[src/rtl/fb_arbiter_pkg.sv]
// Shared VGA/framebuffer constants and the RAM slot type used by the framebuffer arbiter.
package fb_arbiter_pkg;

  localparam int H_ACTIVE   = 640;
  localparam int V_ACTIVE   = 480;
  localparam int FB_ADDR_W  = 19;
  localparam int FB_DATA_W  = 12;
  localparam int PX_DIV     = 4;
  localparam int FIFO_DEPTH = 2;

  typedef enum logic [1:0] {
    SLOT_IDLE  = 2'd0,
    SLOT_READ  = 2'd1,
    SLOT_WRITE = 2'd2
  } slot_e;

endpackage

[src/rtl/fifo2.sv]
// Two-entry register FIFO with the head always visible on dout.
// A push while full or a pop while empty is ignored.
module fifo2 #(
  parameter int W = 31
) (
  input  logic         clk,
  input  logic         rst_n,
  input  logic         push,
  input  logic         pop,
  input  logic [W-1:0] din,
  output logic [W-1:0] dout,
  output logic [1:0]   count,
  output logic         full,
  output logic         empty
);

  logic [W-1:0] mem [2];
  logic         wr_ptr;
  logic         rd_ptr;
  logic         do_push;
  logic         do_pop;

  assign full    = (count == 2'd2);
  assign empty   = (count == 2'd0);
  assign do_push = push & ~full;
  assign do_pop  = pop & ~empty;
  assign dout    = mem[rd_ptr];

  always_ff @(posedge clk or negedge rst_n) begin
    if (!rst_n) begin
      mem[0] <= '0;
      mem[1] <= '0;
      wr_ptr <= 1'b0;
      rd_ptr <= 1'b0;
      count  <= 2'd0;
    end else begin
      if (do_push) begin
        mem[wr_ptr] <= din;
        wr_ptr      <= ~wr_ptr;
      end
      if (do_pop) begin
        rd_ptr <= ~rd_ptr;
      end
      count <= count + {1'b0, do_push} - {1'b0, do_pop};
    end
  end

endmodule

[src/rtl/fb_arbiter.sv]
// Shares one single-port framebuffer RAM between VGA scanout reads (hard priority)
// and a buffered pixel writer that fills every RAM cycle the scanout leaves free.
module fb_arbiter
  import fb_arbiter_pkg::*;
#(
  parameter int ADDR_W = FB_ADDR_W,
  parameter int DATA_W = FB_DATA_W,
  parameter int RD_LAT = 1,
  parameter int PX_DIV = fb_arbiter_pkg::PX_DIV
) (
  input  logic              clk,
  input  logic              i_arst_n,
  input  logic              i_px_clk,
  input  logic              i_disp_en,
  input  logic [ADDR_W-1:0] i_disp_addr,
  output logic [DATA_W-1:0] o_disp_data,
  output logic              o_disp_valid,
  input  logic              i_wr_valid,
  input  logic [ADDR_W-1:0] i_wr_addr,
  input  logic [DATA_W-1:0] i_wr_data,
  output logic              o_wr_ready,
  output logic              o_ram_en,
  output logic              o_ram_we,
  output logic [ADDR_W-1:0] o_ram_addr,
  output logic [DATA_W-1:0] o_ram_wdata,
  input  logic [DATA_W-1:0] i_ram_rdata,
  input  logic              i_clr_err,
  output logic              o_overlap_err
);

  localparam int WORD_W = ADDR_W + DATA_W;

  generate
    if (RD_LAT < 1 || RD_LAT + 2 > PX_DIV) begin : g_bad_rd_lat
      $error("fb_arbiter: RD_LAT must be at least 1 and RD_LAT+2 must not exceed PX_DIV");
    end
    if ((2 ** ADDR_W) < H_ACTIVE * V_ACTIVE) begin : g_bad_addr_w
      $error("fb_arbiter: ADDR_W too small to address the visible framebuffer");
    end
  endgenerate

  slot_e             slot_next;
  logic              disp_req;
  logic              wr_fire;
  logic              issue_wr;
  logic              fifo_push;
  logic              fifo_pop;
  logic              fifo_empty;
  logic              fifo_full;
  logic [1:0]        fifo_count;
  logic [1:0]        count_next;
  logic [WORD_W-1:0] fifo_head;
  logic [WORD_W-1:0] wr_word;
  logic [RD_LAT:0]   rd_pipe;

  assign disp_req = i_px_clk & i_disp_en;
  assign wr_fire  = i_wr_valid & o_wr_ready;

  // The scanout claims the next RAM cycle outright; otherwise any pending or incoming write takes it.
  always_comb begin
    slot_next = SLOT_IDLE;
    if (disp_req) begin
      slot_next = SLOT_READ;
    end else if (!fifo_empty || wr_fire) begin
      slot_next = SLOT_WRITE;
    end
  end

  // With nothing queued, an accepted write goes straight to the RAM and never occupies the FIFO.
  assign issue_wr   = (slot_next == SLOT_WRITE);
  assign wr_word    = fifo_empty ? {i_wr_addr, i_wr_data} : fifo_head;
  assign fifo_push  = wr_fire & ~fifo_full & ~(fifo_empty & issue_wr);
  assign fifo_pop   = issue_wr & ~fifo_empty;
  assign count_next = fifo_count + {1'b0, fifo_push} - {1'b0, fifo_pop};

  fifo2 #(
    .W(WORD_W)
  ) u_wr_fifo (
    .clk  (clk),
    .rst_n(i_arst_n),
    .push (fifo_push),
    .pop  (fifo_pop),
    .din  ({i_wr_addr, i_wr_data}),
    .dout (fifo_head),
    .count(fifo_count),
    .full (fifo_full),
    .empty(fifo_empty)
  );

  // RAM command, read-tracking pipe, pixel capture, writer handshake and the sticky overlap flag.
  always_ff @(posedge clk or negedge i_arst_n) begin
    if (!i_arst_n) begin
      o_ram_en      <= 1'b0;
      o_ram_we      <= 1'b0;
      o_ram_addr    <= '0;
      o_ram_wdata   <= '0;
      rd_pipe       <= '0;
      o_disp_valid  <= 1'b0;
      o_disp_data   <= '0;
      o_wr_ready    <= 1'b0;
      o_overlap_err <= 1'b0;
    end else begin
      o_ram_en <= (slot_next != SLOT_IDLE);
      o_ram_we <= issue_wr;
      if (slot_next == SLOT_READ) begin
        o_ram_addr <= i_disp_addr;
      end else if (issue_wr) begin
        o_ram_addr  <= wr_word[WORD_W-1 -: ADDR_W];
        o_ram_wdata <= wr_word[DATA_W-1:0];
      end
      rd_pipe      <= {rd_pipe[RD_LAT-1:0], disp_req};
      o_disp_valid <= rd_pipe[RD_LAT];
      if (rd_pipe[RD_LAT]) begin
        o_disp_data <= i_ram_rdata;
      end
      o_wr_ready <= (count_next < 2'(FIFO_DEPTH));
      if (i_px_clk && (|rd_pipe)) begin
        o_overlap_err <= 1'b1;
      end else if (i_clr_err) begin
        o_overlap_err <= 1'b0;
      end
    end
  end

endmodule

[config.mk]
export PLATFORM = asap7
export DESIGN_NAME = fb_arbiter
export DESIGN_NICKNAME = d
export VERILOG_FILES = /design/src/rtl/fb_arbiter_pkg.sv /design/src/rtl/fifo2.sv /design/src/rtl/fb_arbiter.sv
export SDC_FILE = /design/constraint.sdc
export NUM_CORES = 1
export LEC_CHECK = 0
export BUFFER_PORTS_ARGS = -buffer_cell BUFx2_ASAP7_75t_R
export CORE_UTILIZATION = 59
export CORNER = TC
export CTS_BUF_LIST = BUFx2_ASAP7_75t_R BUFx4_ASAP7_75t_R BUFx8_ASAP7_75t_R
export CTS_CLUSTER_DIAMETER = 50
export DETAILED_ROUTE_END_ITERATION = 6
export PLACE_DENSITY = 0.84
export SYNTH_ARGS = -nofsm -noshare
export SYNTH_HDL_FRONTEND = slang
export SYNTH_SLANG_ARGS = --single-unit
[constraint.sdc]
# times in ps, capacitances in fF
create_clock -name clk -period 320 [get_ports clk]
set_input_delay 48 -clock clk [delete_from_list [all_inputs] [get_ports clk]]
set_output_delay 48 -clock clk [all_outputs]
set_load 0.5 [all_outputs]
==> results by group, run 1 <==
Run status
  – Run status: complete, no violations

CTS
  – CTS tree: done
  – Clock Path Buffers: 2
  – Worst-path clk slew: 15 ps
  – Root buf cell: BUFx4
  – CTS sink count: approximately 120
  – CTS buffer count: 17
  – Clock Latency Late Sink: slightly below 80 ps
  – H-tree depth: 4

Drt
  – Wl on M2: around 590 µm
  – 1st-pass router iterations: 4
  – Drt initial violations: around 240
  – DR vias: between 6000 and 7000
  – DR WL M4: ~250 µm
  – DR vias/cell: between 6 and 7
  – M3 Wirelength: 955 µm
  – Average routed wire per standard cell: around 2 µm
  – Routed WL: about 1.9 mm
  – DRT antenna net count: 0
  – Drt drc: 0

GRT
  – Total track usage: 0.120
  – Largest net degree at the start of global routing: between 50 and 60
  – Grt ovf: 0
  – First-pass GRT wire length: roughly 3.0 mm
  – Vias in the first global route: 6533

Job
  – Max-Cap Viols: 0

Floorplanning
  – Starting Density: 0.607
  – Die Span X: roughly 14 µm
  – Die area: between 200 and 250 µm²
  – CORE AREA: ~140 µm²
  – Die Y: 14.2 µm
  – # rows: 44
  – Top Ports: ~120

STA
  – Final hold vios: 0
  – Peak Freq: between 3 and 4 GHz
  – Setup violations, final: 0
  – Period minus WS final: around 290 ps
  – Hold WS: slightly above 7 ps
  – Final worst-path cycle share: 0.899
  – TNS Setup: 0 ps
  – RSZ-0062 raised after global routing: no
  – Slew margin rel.: 0.409
  – Tightest Pin Transition: roughly 190 ps
  – Slew Viols, Final: 0
  – Clk_skew: between 4 and 5 ps

Cells and area
  – Fin nets: 940
  – Finished Core Util: 0.756
  – Layout area overhead: 24.6%
  – Share of cells above drive strength 1: 0.444
  – Final Instance Area: between 100 and 150 µm²
  – Number of fill cells in the layout: 717
  – Antenna cells: 0

Power and ir drop
  – Worst vdd ir: ~6200 µV
  – Internal power: around 1.3 mW
  – LEAKAGE: between 70 and 80 nW
  – Power per cell area: 17500 nW/µm²
  – Clk pwr share: 0.201
  – Comb pwr share: 0.401
  – Seq pwr share: 0.398
  – Switching Power: approximately 0.64 mW
  – Switching Fraction: 0.337

Setup path
  – R2r worst-path depth: 5
  – CP cell instances: NAND2x2 -> AOI21x1 -> BUFx3 -> OA21x2 -> OA33x2
  – Startpoint Class: flop
  – Worst r2r src: u_wr_fifo.count[1]
  – Worst setup path start: u_wr_fifo.count[1]
  – CP Class: flop to flop
  – Crit path arrival time: about 360 ps
  – Max stage delay on crit path: roughly 82 ps
  – Crit Path Max Fanout: 23
  – Crit path required time: 389 ps
  – Worst path slowest cell: DFFASRHQNx1
  – Critical path capture point type: flop

Place
  – IO buf count: approximately 120
  – HPWL Detailed: ~1.3 mm
  – Cell area after placement: around 100 µm²
  – Gp weighted congestion: 0.581

Min path
  – Hold Startpoint: i_ram_rdata[6]
  – Worst hold path class: primary input to flop
  – Hold path depth: 3

Synthesis
  – Count of yosys warnings during synthesis: 1
  – Distinct cell type count of the synthesized netlist: 29
  – #FFs+latches synth: roughly 120
  – Syn_area_per_cell: approximately 0.14 µm²
  – Register area share after synthesis: 0.502
  – Area of the mapped netlist: between 80 and 90 µm²
  – Mapped Cells: 606
-- path summary, 6_finish.rpt --
| check | to | slack [ps] |
|---|---|---|
| min reg2reg | rd_pipe[1] | 53 |
| max in group asynchronous | o_ram_wdata[1] | 196 |
| min | o_disp_data[6] | 7 |
| max | o_ram_addr[12] | 32 |
| min in group asynchronous | o_disp_data[4] | 11 |
| max reg2reg | o_ram_addr[12] | 32 |
-- cells in the mapped netlist --
cell,number,area (µm²)
AND2x2,37,3.24
AND3x1,13,1.14
AND4x1,1,0.102
AO211x2,1,0.233
AO21x1,45,3.94
AO32x1,1,0.117
AOI211x1,1,0.175
AOI21x1,32,3.73
AOI22x1,1,0.146
BUFx2,35,2.55
BUFx3,12,1.05
BUFx4f,3,0.350
DFFASRHQNx1,116,44.0
INVx1,88,3.85
INVx2,1,0.0583
NAND2x1,32,2.80
NAND2x2,2,0.292
NAND3x2,1,0.292
NOR2x1,1,0.0875
NOR2x2,1,0.146
OA211x2,32,3.73
OA21x2,63,6.43
OA33x2,19,2.77
OAI21x1,2,0.233
OR2x2,19,1.66
OR3x1,31,2.71
OR4x1,12,1.22
TIEHIx1,1,0.0437
XNOR2x2,3,0.481
-- sequential cells by signal, summed over array words and instances, names as in the netlist --
name	flops
o_ram_wdata	12
rd_pipe	2
o_ram_en	1
o_wr_ready	1
u_wr_fifo.count	2
o_disp_data	12
u_wr_fifo.mem	62
o_overlap_err	1
u_wr_fifo.wr_ptr	1
o_disp_valid	1
o_ram_addr	19
o_ram_we	1
u_wr_fifo.rd_ptr	1
-- through the flow --
step / instances / worst slack [ps] / power [mW]
after global routing: 973 / 27.6 / 1.97
after floorplan: 721 / 84.8 / 1.38
after global placement: 893 / 47.2 / 1.50
after CTS: 972 / 38.6 / 1.91
final: 973 / 32.4 / 1.91
after detailed placement: 893 / 42.2 / 1.52
-- power groups by stage --
stage / Combinational (mW) / Sequential, mW / Clock (mW)
after floorplan: 0.627 / 0.753 / 0
after global placement: 0.732 / 0.764 / 0
after detailed placement: 0.748 / 0.768 / 0
after CTS: 0.762 / 0.759 / 0.386
after global routing: 0.802 / 0.767 / 0.400
final: 0.766 / 0.759 / 0.384
-- cell families (layout without fill, tap and decap cells) --
logic type,after synthesis,after routing,share of synthesized area
compound gates,197,197,0.246
other cells,1,116,0.000500
flops,116,116,0.502
xor+xnor,3,3,0.00550
simple gates,150,150,0.156
buf+inv,139,303,0.0898
-- layout make-up --
cell class,instances,area [µm²],area share
sequential,116,44.0,0.403
timing repair buffer,182,13.7,0.125
multi-input combinational,350,35.7,0.327
clock inverter,11,0.700,0.00642
tap,88,2.57,0.0235
tie,116,5.07,0.0465
clock buffer,21,3.50,0.0321
inverter,89,3.91,0.0358
-- repair_timing --
item,4_1_cts,5_1_grt
hold buffers,47,1
setup buffers,0,0
gates resized for setup,0,0
hold endpoints to repair,79,3
-- critical path, delay by kind of cell (launching register included) --
kind / cells / cell delay (ps)
AO/OA/AOI/OAI: 3 / 96
flip-flops: 1 / 82
AND/OR/NAND/NOR: 1 / 51
buffers and inverters: 1 / 41
-- layout by cell type (no fill, tap or decap), types with 32 or more instances in the layout --
cell         count
OA21x2          63
AND2x2          37
BUFx2          163
INVx1           88
AOI21x1         32
OA211x2         32
NAND2x1         32
TIEHIx1        116
AO21x1          45
DFFASRHQNx1    116
-- per-layer routing --
metal,global-route usage,part of all wire,up-vias
M5,0.0500,0.054,0
M7,0,0,-
M1,-,-,2466
M4,0.0391,0.13,90
M2,0.250,0.31,3675
M3,0.249,0.50,560
M6,0,0,0
(Power assumes the default switching activity.)
==> inputs of run 2 (changes only) <==
Settings changed: BUFFER_PORTS_ARGS -buffer_cell BUFx2_ASAP7_75t_R to default, CORE_UTILIZATION 59 to 60, DONT_BUFFER_PORTS from default to 1, PLACE_DENSITY 0.84 to 0.78.
==> run 2 against run 1 <==
  * Largest power group unchanged
  * Count of clock-buffer cells in the layout stayed put
  * Clock power barely moved
  * Worst hold slack lost 2.5 ps
  * Register-to-register slack improved by 3 ps
  * Critical path type unchanged
  * Maximum frequency up 0.90%
  * Sequential cell count did not move
  * Setup slack better by 2.6 ps
  * The run now ends with slew limit unresolved
  * Global-route usage increased by 0.17 points
==> results by group, run 2 (synthesis gave the netlist of run 1 again) <==
Drt
  – Drt drc: 0
  – DR vias: 6596
  – DRT antenna net count: 0
  – 1st-pass router iterations: 4
  – Routed WL: ~1.9 mm
  – Wl on M2: slightly below 600 µm
  – Average routed wire per standard cell: between 2 and 2.5 µm
  – DR WL M4: around 290 µm
  – DR vias/cell: between 7 and 8
  – Drt initial violations: roughly 240
  – M3 Wirelength: ~970 µm

Place
  – HPWL Detailed: around 1.2 mm
  – IO buf count: 0
  – Gp weighted congestion: ~0.57
  – Inst Count DP: about 770
  – Cell area after placement: approximately 92 µm²

GRT
  – First-pass GRT wire length: between 3 and 4 mm
  – Total track usage: 0.121
  – Largest net degree at the start of global routing: 117
  – Grt ovf: 0
  – Vias in the first global route: a little over 6000

Floorplanning
  – Die Y: between 10 and 15 µm
  – Die Span X: between 10 and 15 µm
  – Starting Density: 0.612
  – # rows: between 40 and 50
  – Die area: 198 µm²
  – CORE AREA: 143 µm²
  – Top Ports: ~120

Cells and area
  – Final Non-Filler Cells: ~910
  – Biggest register: u_wr_fifo.mem
  – Final Instance Area: 104 µm²
  – Largest register FFs: 62
  – Most frequent cells in the layout: DFFASRHQNx1, TIEHIx1, BUFx2, INVx1, OA21x2
  – Antenna cells: 0
  – Fin nets: ~900
  – Share of cells above drive strength 1: 0.400
  – Regs by FF count: u_wr_fifo.mem (62), o_ram_addr (19)
  – Layout area overhead: 19.2%

STA
  – Slew Viols, Final: 13
  – Final hold vios: 0
  – TNS Setup: 0 ps
  – Final worst-path cycle share: 0.891
  – Tightest Pin Transition: 324 ps
  – Peak Freq: approximately 3.5 GHz
  – Slew margin rel.: -0.0115
  – Clk_skew: 4.40 ps
  – RSZ-0062 raised after global routing: no
  – Setup violations, final: 0
  – Period minus WS final: ~290 ps

Setup path
  – Worst path slowest cell: DFFASRHQNx1
  – Startpoint Class: flop
  – Worst r2r src: u_wr_fifo.count[1]
  – R2r worst-path depth: 4
  – Worst path bufs/invs: 0
  – Largest delay share family, worst path: simple AND/OR/NAND/NOR gates
  – CP cell instances: NAND2x2 -> AND2x2 -> OA211x2 -> OA33x2
  – Critical path capture point type: flop
  – Crit path depth: 4
  – Crit path required time: about 380 ps
  – CP Class: flop to flop
  – Max stage delay on crit path: 83 ps
  – Crit path arrival time: 343 ps
  – Worst setup path start: u_wr_fifo.count[1]
  – Crit Path Max Fanout: 20

CTS
  – Clock Path Buffers: 2
  – Setup bufs post-CTS: 0
  – Root buf cell: BUFx4
  – Clock Latency Late Sink: 78 ps
  – CTS sink count: 116
  – CTS buffer count: 17
  – H-tree depth: 4
  – CTS tree: done
  – Worst-path clk slew: ~16 ps

Run status
  – Run status: complete, but fails checks
  – Failing checks: slew limit

Min path
  – Hold path depth: 4
  – Hold Startpoint: i_wr_data[9]
  – Worst hold path class: primary input to flop

Job
  – Max-Cap Viols: 0

Power and ir drop
  – Worst vdd ir: 5650 µV
  – LEAKAGE: about 68 nW
  – Power per cell area: between 15000 and 20000 nW/µm²
==> run 2: cell count changes in the layout (fill, tap and decap cells not counted) <==
cell,previous run,this run
INVx4,0,1
BUFx2,163,104
BUFx3,18,11
INVx3,4,2
INVx2,8,9
BUFx8,19,20
==> run 2: layer usage <==
layer  share of wire  vias to the layer above  track usage
M1                 -                     2336            -
M2              0.30                     3594        0.257
M3              0.50                      583        0.250
M4              0.15                       81       0.0476
M5             0.050                        2       0.0435
M6                 0                        0            0
M7                 0                        -            0
==> run 2: path summary, 6_finish.rpt <==
check | to | slack, ps
worst max-delay path | o_ram_addr[0] | 35
worst min-delay path | u_wr_fifo.mem[40] | 5
worst max register to register | o_ram_addr[0] | 35
worst min register to register | rd_pipe[1] | 52
max in group asynchronous | u_wr_fifo.mem[3] | 201
min in group asynchronous | o_disp_data[5] | 6
==> run 2: repair_timing <==
| action | 4_1_cts | 5_1_grt |
|---|---|---|
| hold endpoints to repair | 192 | 14 |
| endpoints found under the setup margin | 0 | 0 |
| hold buffers | 93 | 11 |
==> run 2: cell type report <==
class                      count  area [µm²]
timing repair buffer         117        8.94
sequential                   116        44.0
clock buffer                  21        3.50
tie                          116        5.07
multi-input combinational    350        35.7
tap                           88        2.57
clock inverter                11       0.700
fill                         701        38.7
inverter                      89        3.91
==> run 2: stage by stage <==
step	hold WS, ps	setup slack, ps	util	power (mW)
final	4.72	35.0	0.729	1.91
after global routing	0.0263	25.3	0.729	1.97
after CTS	2.76	37.8	0.724	1.90
after detailed placement	29.1	45.4	0.646	1.44
after global placement	28.7	49.3	0.646	1.42
after floorplan	26.8	84.8	-	1.38
==> run 2: worst min-delay path: cells and delay by family <==
family | cells | cell delay, ps
AOI/OAI and AO/OA | 1 | 8
buffers and inverters | 3 | 40
==> run 2: where the power goes <==
part,total (mW),internal [mW],switching (mW),leakage [nW]
registers,0.761,0.667,0.0938,20.9
logic,0.767,0.384,0.383,42.2
clock network,0.383,0.217,0.166,5.39
total,1.91,1.27,0.643,68.4
==> inputs of run 3 (changes only) <==
Settings changed: GPL_TIMING_DRIVEN from default to 0, PLACE_DENSITY 0.78 to 0.83.
==> run 3 against run 2 <==
  * Clock power grew 1%
  * Critical path type unchanged
  * The run still ends with slew limit unresolved
  * Wire length increased by 8.6%
  * Worst hold slack got worse by 2.2 ps
==> results by group, run 3 (synthesis gave the netlist of run 1 again) <==
Run status
  – Run status: complete, but fails checks
  – Failing checks: slew limit

Setup path
  – Crit path required time: a little under 400 ps
  – R2R Path End: u_wr_fifo.mem[55]
  – Critical path capture point type: flop
  – Startpoint Class: flop
  – Crit path arrival time: around 350 ps
  – Crit Path Max Fanout: 10
  – Worst path bufs/invs: 3
  – Largest delay share family, worst path: buffers and inverters
  – CP Class: flop to flop
  – Flop-to-flop setup slack: ~37 ps
  – Worst r2r src: u_wr_fifo.count[1]
  – Worst path slowest cell: DFFASRHQNx1
  – CP cell instances: BUFx3 -> NAND3x2 -> AOI211x1 -> AND2x2 -> BUFx4f -> AO21x1 -> BUFx2
  – Max stage delay on crit path: between 50 and 60 ps
  – R2r worst-path depth: 7

Floorplanning
  – Die Span X: roughly 14 µm
  – # rows: 44
  – CORE AREA: 143 µm²
  – Die Y: 14.1 µm
  – Top Ports: around 120
  – Starting Density: 0.612
  – Die area: approximately 200 µm²

Cells and area
  – Commonest non-fill, non-tap cell in the layout: BUFx2
  – Antenna cells: 0
  – Layout area overhead: 21.7%
  – Fin nets: 905
  – Largest register FFs: 62
  – Share of cells above drive strength 1: 0.421
  – Most frequent cells in the layout: BUFx2, DFFASRHQNx1, TIEHIx1, INVx1, OA21x2
  – Regs by FF count: u_wr_fifo.mem (62), o_ram_addr (19)
  – Biggest register: u_wr_fifo.mem
  – Final Non-Filler Cells: roughly 940

STA
  – Final worst-path cycle share: 0.884
  – Tightest Pin Transition: 337 ps
  – Final hold vios: 0
  – Setup violations, final: 0
  – Slew Viols, Final: between 40 and 50
  – Peak Freq: 3.53 GHz
  – Period minus WS final: ~280 ps
  – Final WS setup: approximately 37 ps
  – Clk_skew: slightly below 6 ps
  – RSZ-0062 raised after global routing: no
  – TNS Setup: 0 ps
  – Slew margin rel.: -0.0543

CTS
  – Root buf cell: BUFx4
  – CTS sink count: 116
  – Clock Latency Late Sink: ~78 ps
  – Worst-path clk slew: 16 ps
  – Clock Path Buffers: 2
  – H-tree depth: 4
  – Post-cts hold buffer count: 93
  – Setup bufs post-CTS: 0
  – CTS tree: done
  – CTS buffer count: 17

GRT
  – First-pass GRT wire length: around 3.3 mm
  – Largest net degree at the start of global routing: about 120
  – Vias in the first global route: around 6400
  – Total track usage: 0.132
  – Grt ovf: 0

Drt
  – Drt drc: 0
  – Routed WL: approximately 2.1 mm
  – 1st-pass router iterations: 4
  – Average routed wire per standard cell: about 2.2 µm
  – DRT antenna net count: 0
  – Drt initial violations: 161
  – DR vias: between 6000 and 7000
  – DR vias/cell: 7.27

Power and ir drop
  – LEAKAGE: just over 70 nW
  – Worst vdd ir: ~5400 µV
  – Power per cell area: between 15000 and 20000 nW/µm²

Place
  – Gp weighted congestion: approximately 0.60
  – Inst Count DP: about 800
  – HPWL Detailed: 1.39 mm
  – IO buf count: 0
  – Worst slack, placed: 60.5 ps

Job
  – Max-Cap Viols: 0

Min path
  – Worst hold path class: primary input to asynchronous set/reset pin
==> run 3: cell types whose count changed in the layout (fill, tap and decap cells not counted), sizes merged <==
cell  delta
INV      -1
BUF     +31
==> run 3: power by group <==
group | switching [mW] | total, mW | leakage (nW) | internal (mW)
clock | 0.166 | 0.387 | 5.46 | 0.220
combinational | 0.413 | 0.820 | 45.0 | 0.407
sequential | 0.0873 | 0.755 | 20.9 | 0.667
total | 0.667 | 1.96 | 71.3 | 1.29
==> run 3: worst max path at each step <==
stage,startpoint,end,slack [ps],depth (start not counted)
2_1_floorplan,u_wr_fifo.count[1],u_wr_fifo.mem[40],85,6
3_3_place_gp,u_wr_fifo.count[1],u_wr_fifo.mem[4],62,6
3_5_place_dp,u_wr_fifo.count[1],u_wr_fifo.mem[40],60,6
4_1_cts,u_wr_fifo.count[1],u_wr_fifo.mem[55],45,7
5_1_grt,u_wr_fifo.count[1],u_wr_fifo.mem[55],34,7
6_report,u_wr_fifo.count[1],u_wr_fifo.mem[55],37,7
==> run 3: cell type report <==
class,instances,area [µm²]
Clock buffer,22,3.57
Multi-Input combinational cell,350,35.7
Timing Repair Buffer,97,7.17
Tie cell,116,5.07
Inverter,89,3.91
Fill cell,688,36.5
Buffer,50,3.95
Sequential cell,116,44.0
Clock inverter,10,0.671
Tap cell,88,2.57
==> run 3: layer usage <==
layer	up-vias	track usage	wire length (µm)
M1	2396	-	-
M2	3582	0.279	596
M3	749	0.274	1030
M4	91	0.0494	367
M5	0	0.0435	97
M6	0	0	0
M7	-	0	0
==> run 3: worst register-to-register path, stage by stage, from the launching register on <==
cell         delay [ps]
DFFASRHQNx1          56
BUFx3                32
NAND3x2              19
AOI211x1             47
AND2x2               47
BUFx4f               30
AO21x1               27
BUFx2                20
==> run 3: per-stage QoR <==
stage          cell area [µm²]  hold WS (ps)  power (mW)  utilization
2_1_floorplan             92.6          26.8        1.38            -
3_3_place_gp              95.1          28.8        1.46        0.665
3_5_place_dp              95.1          29.1        1.48        0.665
4_1_cts                    106        0.0251        1.95        0.743
5_1_grt                    107         0.745        2.02        0.745
6_report                   107          2.54        1.96        0.745
